`src/rtl/jk_counter_ctrl_pkg.sv`:
```
// Shared definitions for the JK-cell counter controller.
//   - State encoding constants and the FSM state type.
//   - Per-bit drive kinds and the helper that maps one to a {j,k} pair.
package jk_counter_ctrl_pkg;

    localparam logic [1:0] ST_IDLE = 2'd0;
    localparam logic [1:0] ST_RUN  = 2'd1;
    localparam logic [1:0] ST_DONE = 2'd2;

    typedef enum logic [1:0] {
        StIdle = ST_IDLE,
        StRun  = ST_RUN,
        StDone = ST_DONE
    } state_e;

    typedef enum logic [1:0] {
        DrvHold,
        DrvToggle,
        DrvSet,
        DrvClear
    } drive_e;

    // Returns {j, k} for a JK cell.
    function automatic logic [1:0] jk_drive(input drive_e op);
        logic [1:0] jk;
        jk = 2'b00;
        unique case (op)
            DrvHold:   jk = 2'b00;
            DrvToggle: jk = 2'b11;
            DrvSet:    jk = 2'b10;
            DrvClear:  jk = 2'b01;
            default:   jk = 2'b00;
        endcase
        return jk;
    endfunction

endpackage

```
`src/rtl/jk_counter_ctrl_jk_cell.sv`:
```
// One JK flip-flop storage cell.
//   clk   : rising-edge clock
//   rst_n : asynchronous active-low clear
//   j, k  : JK inputs (00 hold, 01 clear, 10 set, 11 toggle)
//   q     : cell output
module jk_cell (
    input  logic clk,
    input  logic rst_n,
    input  logic j,
    input  logic k,
    output logic q
);

    always_ff @(posedge clk or negedge rst_n) begin
        if (!rst_n) begin
            q <= 1'b0;
        end else begin
            q <= (j & ~q) | (~k & q);
        end
    end

endmodule

```
`src/rtl/jk_counter_ctrl.sv`:
```
// Sequences a bank of WIDTH JK cells as a modulo-MODULO up/down counter.
//   clk   : rising-edge clock
//   rst_n : asynchronous active-low reset (clears cells and FSM)
//   en    : count enable
//   up    : direction, 1 = up, 0 = down
//   load  : synchronous parallel load (wins over counting)
//   d     : load value, clamped to MODULO-1
//   q     : counter value from the JK cell bank
//   tc    : terminal count, combinational, high in the cycle before a wrap
//   done  : high while stopped at terminal count (ONESHOT only)
module jk_counter_ctrl
    import jk_counter_ctrl_pkg::*;
#(
    parameter int unsigned WIDTH   = 4,
    parameter int unsigned MODULO  = 10,
    parameter bit          ONESHOT = 1'b0
) (
    input  logic             clk,
    input  logic             rst_n,
    input  logic             en,
    input  logic             up,
    input  logic             load,
    input  logic [WIDTH-1:0] d,
    output logic [WIDTH-1:0] q,
    output logic             tc,
    output logic             done
);

    // MODULO may equal 2**WIDTH, so compare in WIDTH+1 bits.
    localparam logic [WIDTH:0]   MOD_EXT = (WIDTH + 1)'(MODULO);
    localparam logic [WIDTH-1:0] MAX_Q   = WIDTH'(MODULO - 1);

    state_e           state;
    logic             done_r;
    logic             count_en;
    logic             at_max;
    logic             at_zero;
    logic             out_of_range;
    logic [WIDTH-1:0] dl;
    logic [WIDTH-1:0] j;
    logic [WIDTH-1:0] k;

    assign count_en     = (state == StRun) && en;
    assign at_max       = (q == MAX_Q);
    assign at_zero      = (q == '0);
    assign out_of_range = ({1'b0, q} >= MOD_EXT);
    assign dl           = ({1'b0, d} < MOD_EXT) ? d : MAX_Q;

    assign tc   = count_en & ((up & at_max) | (~up & at_zero));
    assign done = done_r;

    always_ff @(posedge clk or negedge rst_n) begin
        if (!rst_n) begin
            state  <= StIdle;
            done_r <= 1'b0;
        end else if (load) begin
            state  <= StIdle;
            done_r <= 1'b0;
        end else begin
            unique case (state)
                StIdle: begin
                    if (en) state <= StRun;
                end
                StRun: begin
                    if (!en) begin
                        state <= StIdle;
                    end else if (ONESHOT && tc) begin
                        state  <= StDone;
                        done_r <= 1'b1;
                    end
                end
                StDone: begin
                    state <= StDone;
                end
                default: begin
                    state  <= StIdle;
                    done_r <= 1'b0;
                end
            endcase
        end
    end

    for (genvar g = 0; g < int'(WIDTH); g++) begin : g_bit
        // Mask of the bits below this one; empty for bit 0, so bit 0 always toggles.
        localparam logic [WIDTH-1:0] LOW = WIDTH'((32'd1 << g) - 32'd1);

        drive_e op;

        always_comb begin
            op = DrvHold;
            if (load) begin
                op = dl[g] ? DrvSet : DrvClear;
            end else if (count_en) begin
                if (up) begin
                    // Wrap and out-of-range recovery both clear to zero.
                    if (at_max || out_of_range) begin
                        op = q[g] ? DrvClear : DrvHold;
                    end else if ((q & LOW) == LOW) begin
                        op = DrvToggle;
                    end
                end else begin
                    if (at_zero) begin
                        op = MAX_Q[g] ? DrvSet : DrvClear;
                    end else if ((q & LOW) == '0) begin
                        op = DrvToggle;
                    end
                end
            end
        end

        assign {j[g], k[g]} = jk_drive(op);

        jk_cell u_cell (
            .clk   (clk),
            .rst_n (rst_n),
            .j     (j[g]),
            .k     (k[g]),
            .q     (q[g])
        );
    end

endmodule

```
`config.mk`:
```
export PLATFORM = ihp-sg13g2
export DESIGN_NAME = jk_counter_ctrl
export DESIGN_NICKNAME = d
export VERILOG_FILES = /design/src/rtl/jk_counter_ctrl_pkg.sv /design/src/rtl/jk_counter_ctrl_jk_cell.sv /design/src/rtl/jk_counter_ctrl.sv
export SDC_FILE = /design/constraint.sdc
export NUM_CORES = 1
export LEC_CHECK = 0
export BUFFER_PORTS_ARGS = -buffer_cell sg13g2_buf_1
export CORE_AREA = 18 18 81 84
export CTS_BUF_LIST = sg13g2_buf_8
export CTS_CLUSTER_SIZE = 4
export DETAILED_ROUTE_END_ITERATION = 12
export DIE_AREA = 0 0 99 102
export GPL_ROUTABILITY_DRIVEN = 0
export PLACE_DENSITY_LB_ADDON = 0.12
export RECOVER_POWER = 50
export SLEW_MARGIN = 20
export SYNTH_ARGS = -nofsm -noshare
export SYNTH_HDL_FRONTEND = slang
export SYNTH_HIERARCHICAL = 1
export SYNTH_SLANG_ARGS = --single-unit
```
`constraint.sdc`:
```
create_clock -name clk -period 2.3 [get_ports clk]
set_input_delay 0.115 -clock clk [delete_from_list [all_inputs] [get_ports clk]]
set_output_delay 0.115 -clock clk [all_outputs]
set_load 0.02 [all_outputs]
```
==> flow_metrics.py, run 1 <==
metrics = {
    "grt": {
        "use_metal4_pct": 0,
        "metal3_usage_pct": 5.500,
        "antenna_found_initial": 0,
        "grt_start_max_net_pins": 9,
        "grt_util_metal2_pct": 7.193,
        "grt_use_total_pct": 3.139,
        "top_usage_layer": "Metal2",
        "grt_pass1_wl_um": 3434,
        "grt-ovfl-total": 0,
        "first_global_vias": 592,
    },
    "worst_setup_path": {
        "path_cells": "buf_1 -> buf_1 -> nor4_2 -> a22oi_1 -> nor2_1 -> xnor2_1 -> mux2_1 -> mux2_1",
        "crit_fanout": 7,
        "ff2ff_setup_slack_ns": 1.01,
        "worstReg2RegEnd": "g_bit[1].u_cell/q",
        "cp.buffers_inverters": 2,
        "reg2reg_from": "g_bit[1].u_cell/q",
        "criticalPathCategory": "reg -> reg",
        "rr_worst_depth": 8,
        "cp.required_ns": 2.30,
        "cp_slowest_stage_delay_ns": 0.20,
        "startpoint_type": "register",
        "arrival_ns": 1.29,
        "setup.worst_path.end_class": "register",
        "slowest_stage": "dfrbpq_1",
        "cp_top_family": "simple AND/OR/NAND/NOR gates",
    },
    "floorplanning": {
        "core_area_sq_um": 4010,
        "die_area_sq_um": 10100,
        "die_w_um": 99,
        "rows": 17,
        "die_h_um": 102,
        "num_io_pins": 15,
        "start_util_pct": 25.93,
        "taps": 0,
    },
    "hold_path": {
        "hold_path_class": "in -> reg",
        "min_from": "en",
        "min_path_cells": 2,
        "holdPathEnd": "state[0]",
    },
    "logic_synthesis": {
        "synth_top_area_cell": "dfrbpq_1",
        "syn_area_sq_um": 1040,
        "avgSynthCellArea_sq_um": 13.33,
        "synthTopCellsByArea": "dfrbpq_1 28%, o21ai_1 10%, mux2_1 8.7%",
        "seq_area_frac_synth_pct": 28.28,
        "synthCells": 78,
        "synth_top_cell_area_share_pct": 28.28,
        "ys_types": 31,
        "ys_warn_count": 7,
        "synth_nets": 87,
        "synth_seq_cells": 6,
    },
    "cts": {
        "root_buffer": "buf_8",
        "cts_hold_buf": 0,
        "clk_latency_ns": 0.12,
        "numCtsBuffers": 3,
        "postCtsSetupBuffers": 0,
        "clockBufferDepth": 2,
        "clock-sinks": 6,
        "clk_pin_slew_worst_paths_ns": 0.02,
        "cts_resized": 0,
        "cts_htree_levels": 1,
        "cts_tree": "done",
    },
    "routing": {
        "first_pass_iters": 4,
        "drc": 0,
        "routedWlPerCell_um": 22.23,
        "antenna_left": 0,
        "via_count": 549,
        "via_per_inst": 5.840,
        "routed_wl_um": 2090,
        "drt_iter0_drc": 13,
    },
    "sta": {
        "whs_ns": 0.1601,
        "fmax_mhz": 776.1,
        "setup-violations-final": 0,
        "slew_viol_final": 0,
        "fin_setup_tns_ns": 0,
        "finalCriticalPeriod_ns": 1.289,
        "relSlewSlack_pct": 89.33,
        "worst_pin_slew_ns": 0.2675,
        "clock_skew_ns": 0.0008135,
        "final-hold-violation-count": 0,
        "rsz0062_at_grt": "no",
        "drv_fanout": 0,
        "period_share_pct": 56.02,
    },
    "run": {
        "drv_cap": 0,
    },
    "placed_design": {
        "port_buffers": 13,
        "dp_hpwl_um": 1704,
        "postPlaceCellArea_sq_um": 1105,
    },
    "layout": {
        "drive_gt1_share_pct": 6.383,
        "nets": 105,
        "post-route-cell-area_sq_um": 1176,
        "syn_to_final_growth_pct": 13.09,
        "diodes": 0,
        "final_core_util_pct": 29.32,
    },
    "power_and_ir_drop": {
        "irDropWorstVdd_uv": 3064,
        "p_leak_nw": 178.0,
        "p_per_area_nw_per_um2": 319.2,
        "finalPower_uw": 375.3,
    },
    "outcome": {
        "status": "completed",
    },
}
==> cells in the mapped netlist <==
library cell / instances
buf_4: 1
nand2b_2: 1
or4_1: 1
or2_1: 1
mux2_1: 5
nor4_2: 1
xnor2_1: 1
a21o_1: 3
a21oi_1: 4
and2_1: 1
inv_4: 1
nand3b_1: 2
and3_1: 1
nand3_1: 1
tielo: 1
nor2b_1: 5
o21ai_1: 12
or3_1: 1
nand4_1: 1
nor4_1: 1
dfrbpq_1: 6
buf_8: 1
inv_1: 9
buf_1: 2
buf_2: 3
a22oi_1: 3
nand2_1: 1
nand2b_1: 1
nor3_1: 4
nor2_1: 2
a221oi_1: 1
==> logic make-up (layout without fill, tap and decap cells) <==
kind of cell	after synthesis	after routing	synth area share (%)
XOR/XNOR	1	1	1.396
AND/OR/NAND/NOR	25	25	25.31
multiplexers	5	5	8.727
other	1	1	0.6982
AO/OA/AOI/OAI	23	23	22.16
flip-flops	6	6	28.28
buffers and inverters	17	33	13.44
==> routing by layer <==
metal / part of all wire [%] / wire length, um
Metal5: 0 / 0
Metal3: 47 / 972
Metal4: 0 / 0
Metal2: 53 / 1118
==> metrics by stage <==
| stage | std cells | setup WS, ns |
|---|---|---|
| floorplan | 78 | 1.218 |
| detailed placement | 91 | 1.014 |
| finish | 94 | 1.011 |
| global route | 94 | 0.8953 |
| CTS | 94 | 1.006 |
| global placement | 91 | 1.052 |
==> report_power, final <==
| group | total [mW] | switching, mW | internal, mW |
|---|---|---|---|
| sequential | 0.165 | 0.0109 | 0.154 |
| clock | 0.126 | 0.0306 | 0.0955 |
| combinational | 0.0842 | 0.0485 | 0.0357 |
| total | 0.375 | 0.0899 | 0.285 |
==> layout make-up <==
type / instances / area [sq um]
Inverter: 10 / 59.88
Sequential cell: 6 / 293.9
Fill cell: 294 / 2834
Tie cell: 1 / 7.258
Multi-Input combinational cell: 54 / 598.8
Timing Repair Buffer: 20 / 145.2
Clock buffer: 3 / 70.76
==> worst max path at each step <==
stage                           start                 to  slack, ns  cells past startpoint
finish              g_bit[1].u_cell/q  g_bit[1].u_cell/q       1.01                      8
global route        g_bit[1].u_cell/q  g_bit[1].u_cell/q       0.90                      8
CTS                 g_bit[1].u_cell/q  g_bit[1].u_cell/q       1.01                      8
detailed placement  g_bit[1].u_cell/q  g_bit[1].u_cell/q       1.01                      8
global placement    g_bit[1].u_cell/q  g_bit[1].u_cell/q       1.05                      8
floorplan           g_bit[0].u_cell/q  g_bit[1].u_cell/q       1.22                      7
==> registers in the layout, summed over array words and instances (netlist names) <==
| signal | count |
|---|---|
| state | 2 |
| g_bit.u_cell/q | 4 |
==> cells in the final DEF, fill, tap and decap left out, types with 2 or more instances in the layout <==
master	n
nand3b_1	2
nor3_1	4
dfrbpq_1	6
o21ai_1	12
a21oi_1	4
buf_8	3
a22oi_1	3
nor2b_1	5
buf_1	20
nor2_1	2
mux2_1	5
a21o_1	3
inv_1	9
Note: power is estimated with default switching activity, not from simulation.
==> inputs of run 2 (changes only) <==
--- a/config.mk
+++ b/config.mk
@@ -5,6 +5,7 @@
 export SDC_FILE = /design/constraint.sdc
 export NUM_CORES = 1
 export LEC_CHECK = 0
+export ABC_AREA = 1
 export BUFFER_PORTS_ARGS = -buffer_cell sg13g2_buf_1
 export CORE_AREA = 18 18 81 84
 export CTS_BUF_LIST = sg13g2_buf_8
==> constraint.sdc (replaced) <==
create_clock -name clk -period 1.2 [get_ports clk]
set_input_delay 0.06 -clock clk [delete_from_list [all_inputs] [get_ports clk]]
set_output_delay 0.06 -clock clk [all_outputs]
set_load 0.02 [all_outputs]
==> run 2 against run 1 <==
Routed wire length rose by 4.9%. Cell area is 9.4% higher. Sequential share of layout area down 2.0 points. Clock-buffer cell count stayed put. Via count is 13% higher. Largest cell class unchanged. Worst hold slack worse by 0.044 ns. Largest power group unchanged. Sequential cell count did not move. Highest routed layer is now Metal4. Combinational power grew to 3.6 times the previous value. Clock power is 96% higher. Clock skew rose by 0.0019 ns. Sequential power increased by 130%.
==> flow_metrics.py, run 2 <==
metrics = {
    "sta": {
        "fin_setup_tns_ns": 0,
        "whs_ns": 0.1163,
        "clock_skew_ns": 0.002758,
        "drv_fanout": 0,
        "finalCriticalPeriod_ns": 1.045,
        "slew_viol_final": 0,
        "relSlewSlack_pct": 92.74,
        "setup-violations-final": 0,
        "final-hold-violation-count": 0,
        "fmax_mhz": 956.7,
        "period_share_pct": 87.11,
        "rsz0062_at_grt": "no",
        "worst_pin_slew_ns": 0.1821,
    },
    "power_and_ir_drop": {
        "p_leak_nw": 172.4,
        "p_per_area_nw_per_um2": 718.1,
        "irDropWorstVdd_uv": 7408,
    },
    "grt": {
        "grt_start_max_net_pins": 9,
        "grt-ovfl-total": 0,
        "antenna_found_initial": 0,
        "grt_pass1_wl_um": 3787,
        "grt_use_total_pct": 3.452,
        "first_global_vias": 642,
    },
    "worst_setup_path": {
        "crit_fanout": 5,
        "reg2reg_from": "g_bit[2].u_cell/q",
        "startpoint_type": "register",
        "ff2ff_setup_slack_ns": 0.15,
        "cp_slowest_stage_delay_ns": 0.19,
        "criticalPathCategory": "reg -> reg",
        "path_cells": "nor2_2 -> nand3_1 -> buf_4 -> nand2_1 -> nand3_1 -> nand2_1 -> nand2_1 -> nand2_1 -> nand2_2 -> nand2_2",
        "slowest_stage": "dfrbpq_1",
        "crit_top_cell": "nand2_1",
        "worstReg2RegEnd": "g_bit[0].u_cell/q",
        "setup.worst_path.end_class": "register",
        "cp.required_ns": 1.21,
        "arrival_ns": 1.05,
        "cp.buffers_inverters": 1,
        "cp_top_family": "simple AND/OR/NAND/NOR gates",
        "rr_worst_depth": 10,
    },
    "layout": {
        "final_cell_mix": "22 x nand2_1, 17 x buf_1, 14 x inv_1, 14 x nand3_1, 13 x nand2_2",
        "drive_gt1_share_pct": 22.95,
        "largest_reg_flops": 4,
        "diodes": 0,
        "nets": 133,
        "syn_to_final_growth_pct": 18.76,
        "largest_register": "g_bit.u_cell/q",
        "layout.cells.most_common": "nand2_1",
        "reg_top3": "g_bit.u_cell/q: 4 flops, state: 2 flops",
    },
    "placed_design": {
        "port_buffers": 13,
        "dp_hpwl_um": 1850,
    },
    "cts": {
        "root_buffer": "buf_8",
        "clock-sinks": 6,
        "numCtsBuffers": 3,
        "clk_latency_ns": 0.12,
        "clockBufferDepth": 2,
        "cts_tree": "done",
        "cts_htree_levels": 1,
        "clk_pin_slew_worst_paths_ns": 0.02,
    },
    "logic_synthesis": {
        "synthCells": 102,
        "synth_ff_type": "dfrbpq_1",
        "ys_warn_count": 7,
        "synth_seq_cells": 6,
        "syn_area_sq_um": 1083,
        "synth_top_cell_area_share_pct": 27.14,
        "synth_nets": 111,
        "synth.most_common_cell": "nand2_1",
        "synthTopCellsByArea": "dfrbpq_1 27%, nand2_1 15%, nand2_2 13%",
        "synthTopCellsByCount": "22 x nand2_1, 14 x inv_1, 14 x nand3_1, 13 x nand2_2, 8 x inv_2",
        "synth_top_area_cell": "dfrbpq_1",
        "avgSynthCellArea_sq_um": 10.62,
        "ys_types": 19,
        "seq_area_frac_synth_pct": 27.14,
    },
    "routing": {
        "via_count": 619,
        "via_per_inst": 5.074,
        "routed_wl_um": 2192,
        "routed-wl-metal4_um": 53,
        "drc": 0,
        "routedWlPerCell_um": 17.97,
        "first_pass_iters": 4,
        "drt_iter0_drc": 28,
        "wl_metal2_um": 1278,
        "wl_metal3_um": 860,
        "antenna_left": 0,
    },
    "hold_path": {
        "hold_path_class": "in -> reg",
        "min_path_cells": 2,
        "min_from": "en",
        "holdPathEnd": "state[0]",
    },
    "outcome": {
        "status": "completed",
    },
    "floorplanning": {
        "die_w_um": 99,
        "core_area_sq_um": 4010,
        "taps": 0,
        "die_h_um": 102,
        "num_io_pins": 15,
        "die_area_sq_um": 10100,
        "start_util_pct": 27.01,
        "rows": 17,
    },
    "run": {
        "drv_cap": 0,
    },
}
run 2: cell types whose count changed after synthesis, moves of 4 or more:
| cell | previous run | this run |
|---|---|---|
| o21ai_1 | 12 | 4 |
| mux2_1 | 5 | 0 |
| inv_2 | 0 | 8 |
| nor2b_1 | 5 | 1 |
| nand2_2 | 0 | 13 |
| inv_1 | 9 | 14 |
| nand3_1 | 1 | 14 |
| nand2_1 | 1 | 22 |
run 2: layer usage:
| metal | part of all wire, % | vias to the layer above | GRT usage (%) |
|---|---|---|---|
| Metal2 | 58 | 252 | 9.121 |
| Metal3 | 39 | 11 | 5.091 |
| Metal5 | 0 | - | 0 |
| Metal4 | 2.4 | 0 | 0 |
| Metal1 | - | 356 | - |
run 2: how the worst max path moves through the flow:
stage	slack (ns)	end	from	cells past startpoint
floorplan	0.16	g_bit[0].u_cell/q	g_bit[1].u_cell/q	9
global placement	0.09	g_bit[0].u_cell/q	g_bit[2].u_cell/q	9
detailed placement	0.08	g_bit[0].u_cell/q	g_bit[0].u_cell/q	9
CTS	0.08	g_bit[0].u_cell/q	g_bit[0].u_cell/q	9
global route	0.05	g_bit[0].u_cell/q	g_bit[2].u_cell/q	10
finish	0.15	g_bit[0].u_cell/q	g_bit[2].u_cell/q	10
run 2: cell type report:
| class | count | area, sq um |
|---|---|---|
| clock buffer | 3 | 70.76 |
| fill | 287 | 2723 |
| inverter | 22 | 134.3 |
| multi-input combinational | 72 | 640.5 |
| sequential | 6 | 295.7 |
| tie | 1 | 7.258 |
| timing repair buffer | 18 | 137.9 |
run 2: timing repair:
item / in CTS / in global routing
endpoints found under the setup margin: 0 / 2
gates resized for setup: 0 / 1
setup buffers: 0 / 1
hold buffers: 0 / 0
run 2: kinds of logic (layout without fill, tap and decap cells):
family	count (synthesis)	in the layout	synth area share [%]
flip-flops	6	6	27.14
other	1	1	0.6700
AO/OA/AOI/OAI	7	7	5.863
AND/OR/NAND/NOR	65	65	53.27
buffers and inverters	23	43	13.07
run 2: report_power, final:
group          internal (mW)  total, mW  switching (mW)
Combinational          0.110      0.304           0.194
Sequential             0.333      0.373          0.0397
Clock                  0.183      0.247          0.0634
run 2: through the flow:
step                total power [mW]  std cells  cell area [sq um]  utilization, %  worst slack (ns)
global placement              0.6762        118               1199           29.91           0.09248
floorplan                     0.5796        102               1083               -            0.1562
global route                  0.9998        122               1286           32.08           0.05394
detailed placement            0.6761        118               1199           29.91           0.08449
finish                        0.9237        122               1286           32.08            0.1547
CTS                           0.9281        121               1270           31.67           0.07949
==> inputs of run 3 (changes only) <==
--- a/config.mk
+++ b/config.mk
@@ -7,11 +7,11 @@
 export LEC_CHECK = 0
 export ABC_AREA = 1
 export BUFFER_PORTS_ARGS = -buffer_cell sg13g2_buf_1
-export CORE_AREA = 18 18 81 84
+export CORE_AREA = 22 22 85 88
 export CTS_BUF_LIST = sg13g2_buf_8
 export CTS_CLUSTER_SIZE = 4
 export DETAILED_ROUTE_END_ITERATION = 12
-export DIE_AREA = 0 0 99 102
+export DIE_AREA = 0 0 107 110
 export GPL_ROUTABILITY_DRIVEN = 0
 export PLACE_DENSITY_LB_ADDON = 0.12
 export RECOVER_POWER = 50
==> constraint.sdc (replaced) <==
create_clock -name clk -period 1.15 [get_ports clk]
set_input_delay 0.0575 -clock clk [delete_from_list [all_inputs] [get_ports clk]]
set_output_delay 0.0575 -clock clk [all_outputs]
set_load 0.02 [all_outputs]
==> run 3 against run 2 <==
Cell count is 0.82% higher. Fmax is 0.25% higher. Clock-buffer cell count unchanged. Worst hold slack got worse by 0.0018 ns. Setup slack got worse by 0.047 ns. Routed wire length rose by 1.2%. Via count grew 2.4%. Critical path type unchanged.
==> flow_metrics.py, run 3 (synthesis results as in run 2) <==
metrics = {
    "hold_path": {
        "min_from": "en",
        "min_path_cells": 2,
        "hold_path_class": "in -> reg",
        "holdPathEnd": "state[0]",
    },
    "power_and_ir_drop": {
        "p_per_area_nw_per_um2": 748.7,
        "irDropWorstVdd_uv": 4770,
        "p_leak_nw": 173.3,
    },
    "floorplanning": {
        "num_io_pins": 15,
        "core_area_sq_um": 4041,
        "start_util_pct": 26.81,
        "die_area_sq_um": 11770,
        "rows": 17,
        "die_h_um": 110,
        "taps": 0,
        "die_w_um": 107,
    },
    "sta": {
        "clock_skew_ns": 0.0006102,
        "fmax_mhz": 959.0,
        "slew_viol_final": 0,
        "setup-violations-final": 0,
        "worst_pin_slew_ns": 0.1875,
        "finalCriticalPeriod_ns": 1.043,
        "final-hold-violation-count": 0,
        "whs_ns": 0.1145,
        "period_share_pct": 90.67,
        "drv_fanout": 0,
        "relSlewSlack_pct": 92.52,
        "fin_setup_tns_ns": 0,
        "rsz0062_at_grt": "no",
    },
    "worst_setup_path": {
        "criticalPathCategory": "reg -> reg",
        "crit_top_cell": "nand2_1",
        "rr_worst_depth": 10,
        "setup.worst_path.end_class": "register",
        "crit_fanout": 5,
        "cp.required_ns": 1.16,
        "slowest_stage": "dfrbpq_1",
        "ff2ff_setup_slack_ns": 0.11,
        "startpoint_type": "register",
        "cp_slowest_stage_delay_ns": 0.21,
        "path_cells": "nor2_2 -> nand3_1 -> buf_4 -> nand2_1 -> nand3_1 -> nand2_1 -> nand2_1 -> nand2_1 -> nand2_2 -> nand2_2",
        "cp.buffers_inverters": 1,
        "reg2reg_from": "g_bit[0].u_cell/q",
        "cp_top_family": "simple AND/OR/NAND/NOR gates",
        "path_depth": 10,
        "worstReg2RegEnd": "g_bit[0].u_cell/q",
        "arrival_ns": 1.05,
    },
    "layout": {
        "reg_top3": "g_bit.u_cell/q: 4 flops, state: 2 flops",
        "final_cell_mix": "22 x nand2_1, 18 x buf_1, 14 x inv_1, 14 x nand3_1, 13 x nand2_2",
        "layout.cells.most_common": "nand2_1",
        "diodes": 0,
        "finalNonFillerCells": 123,
        "largest_register": "g_bit.u_cell/q",
        "nets": 134,
        "syn_to_final_growth_pct": 19.26,
        "fillers": 298,
        "drive_gt1_share_pct": 21.95,
        "largest_reg_flops": 4,
    },
    "cts": {
        "cts_tree": "done",
        "numCtsBuffers": 3,
        "cts_hold_buf": 0,
        "clk_pin_slew_worst_paths_ns": 0.02,
        "clockBufferDepth": 2,
        "clock-sinks": 6,
        "cts_resized": 0,
        "root_buffer": "buf_8",
        "clk_latency_ns": 0.12,
        "cts_htree_levels": 1,
    },
    "outcome": {
        "status": "completed",
    },
    "grt": {
        "grt_use_total_pct": 2.902,
        "antenna_found_initial": 0,
        "grt_pass1_wl_um": 3686,
        "grt-ovfl-total": 0,
        "grt_start_max_net_pins": 9,
        "first_global_vias": 698,
    },
    "run": {
        "drv_cap": 0,
    },
    "routing": {
        "drc": 0,
        "via_per_inst": 5.154,
        "drt_iter0_drc": 39,
        "via_count": 634,
        "first_pass_iters": 4,
        "routed_wl_um": 2219,
        "antenna_left": 0,
        "routedWlPerCell_um": 18.04,
    },
    "placed_design": {
        "dp_hpwl_um": 1869,
        "place_inst": 119,
        "port_buffers": 13,
    },
}
## run 3: changes by cell type in the layout (fill, tap and decap cells not counted)
cell | before | now
dfrbpq_2 | 1 | 0
dfrbpq_1 | 5 | 6
buf_1 | 17 | 18
## run 3: area by class of cell
| class | count | area [sq um] | area share (%) |
|---|---|---|---|
| multi-input cells | 72 | 640.5 | 49.58 |
| flip-flops and latches | 6 | 293.9 | 22.75 |
| repair buffers | 19 | 145.2 | 11.24 |
| inverters | 22 | 134.3 | 10.39 |
| clock buffers | 3 | 70.76 | 5.478 |
| tie cells | 1 | 7.258 | 0.5618 |
## run 3: worst register-to-register path, delay by kind of cell (launching register included)
kind / cells / stage delay (ns)
AND/OR/NAND/NOR: 9 / 0.60
flip-flops: 1 / 0.21
buffers and inverters: 1 / 0.12
## run 3: power breakdown
part           internal, mW  switching [mW]  total, mW
registers             0.344          0.0319      0.376
logic                 0.119           0.209      0.328
clock network         0.191          0.0713      0.263
total                 0.655           0.312      0.967
## run 3: what timing repair did
item	4_1_cts	5_1_grt
hold endpoints to repair	0	0
setup buffers	0	1
setup endpoints to repair	0	2
## run 3: worst max path at each step
stage,start,to,slack (ns)
4_1_cts,g_bit[0].u_cell/q,g_bit[0].u_cell/q,0.09
5_1_grt,g_bit[0].u_cell/q,g_bit[3].u_cell/q,0.01
2_1_floorplan,g_bit[1].u_cell/q,g_bit[0].u_cell/q,0.11
3_3_place_gp,g_bit[0].u_cell/q,g_bit[0].u_cell/q,0.11
6_report,g_bit[0].u_cell/q,g_bit[0].u_cell/q,0.11
3_5_place_dp,g_bit[0].u_cell/q,g_bit[0].u_cell/q,0.10
## run 3: per-stage QoR
stage / area, sq um / power [mW] / util, % / setup slack (ns)
3_5_place_dp: 1207 / 0.7065 / 29.86 / 0.1016
5_1_grt: 1292 / 1.038 / 31.97 / 0.01306
3_3_place_gp: 1207 / 0.7089 / 29.86 / 0.1069
2_1_floorplan: 1083 / 0.6048 / - / 0.1062
6_report: 1292 / 0.9671 / 31.97 / 0.1073
4_1_cts: 1277 / 0.9737 / 31.61 / 0.08737
## run 3: per-layer routing
| metal | GRT usage (%) | wire [um] | vias to the layer above |
|---|---|---|---|
| Metal5 | 0 | 0 | - |
| Metal4 | 0 | 1 | 0 |
| Metal3 | 5.255 | 1112 | 2 |
| Metal2 | 6.454 | 1105 | 275 |
| Metal1 | - | - | 357 |
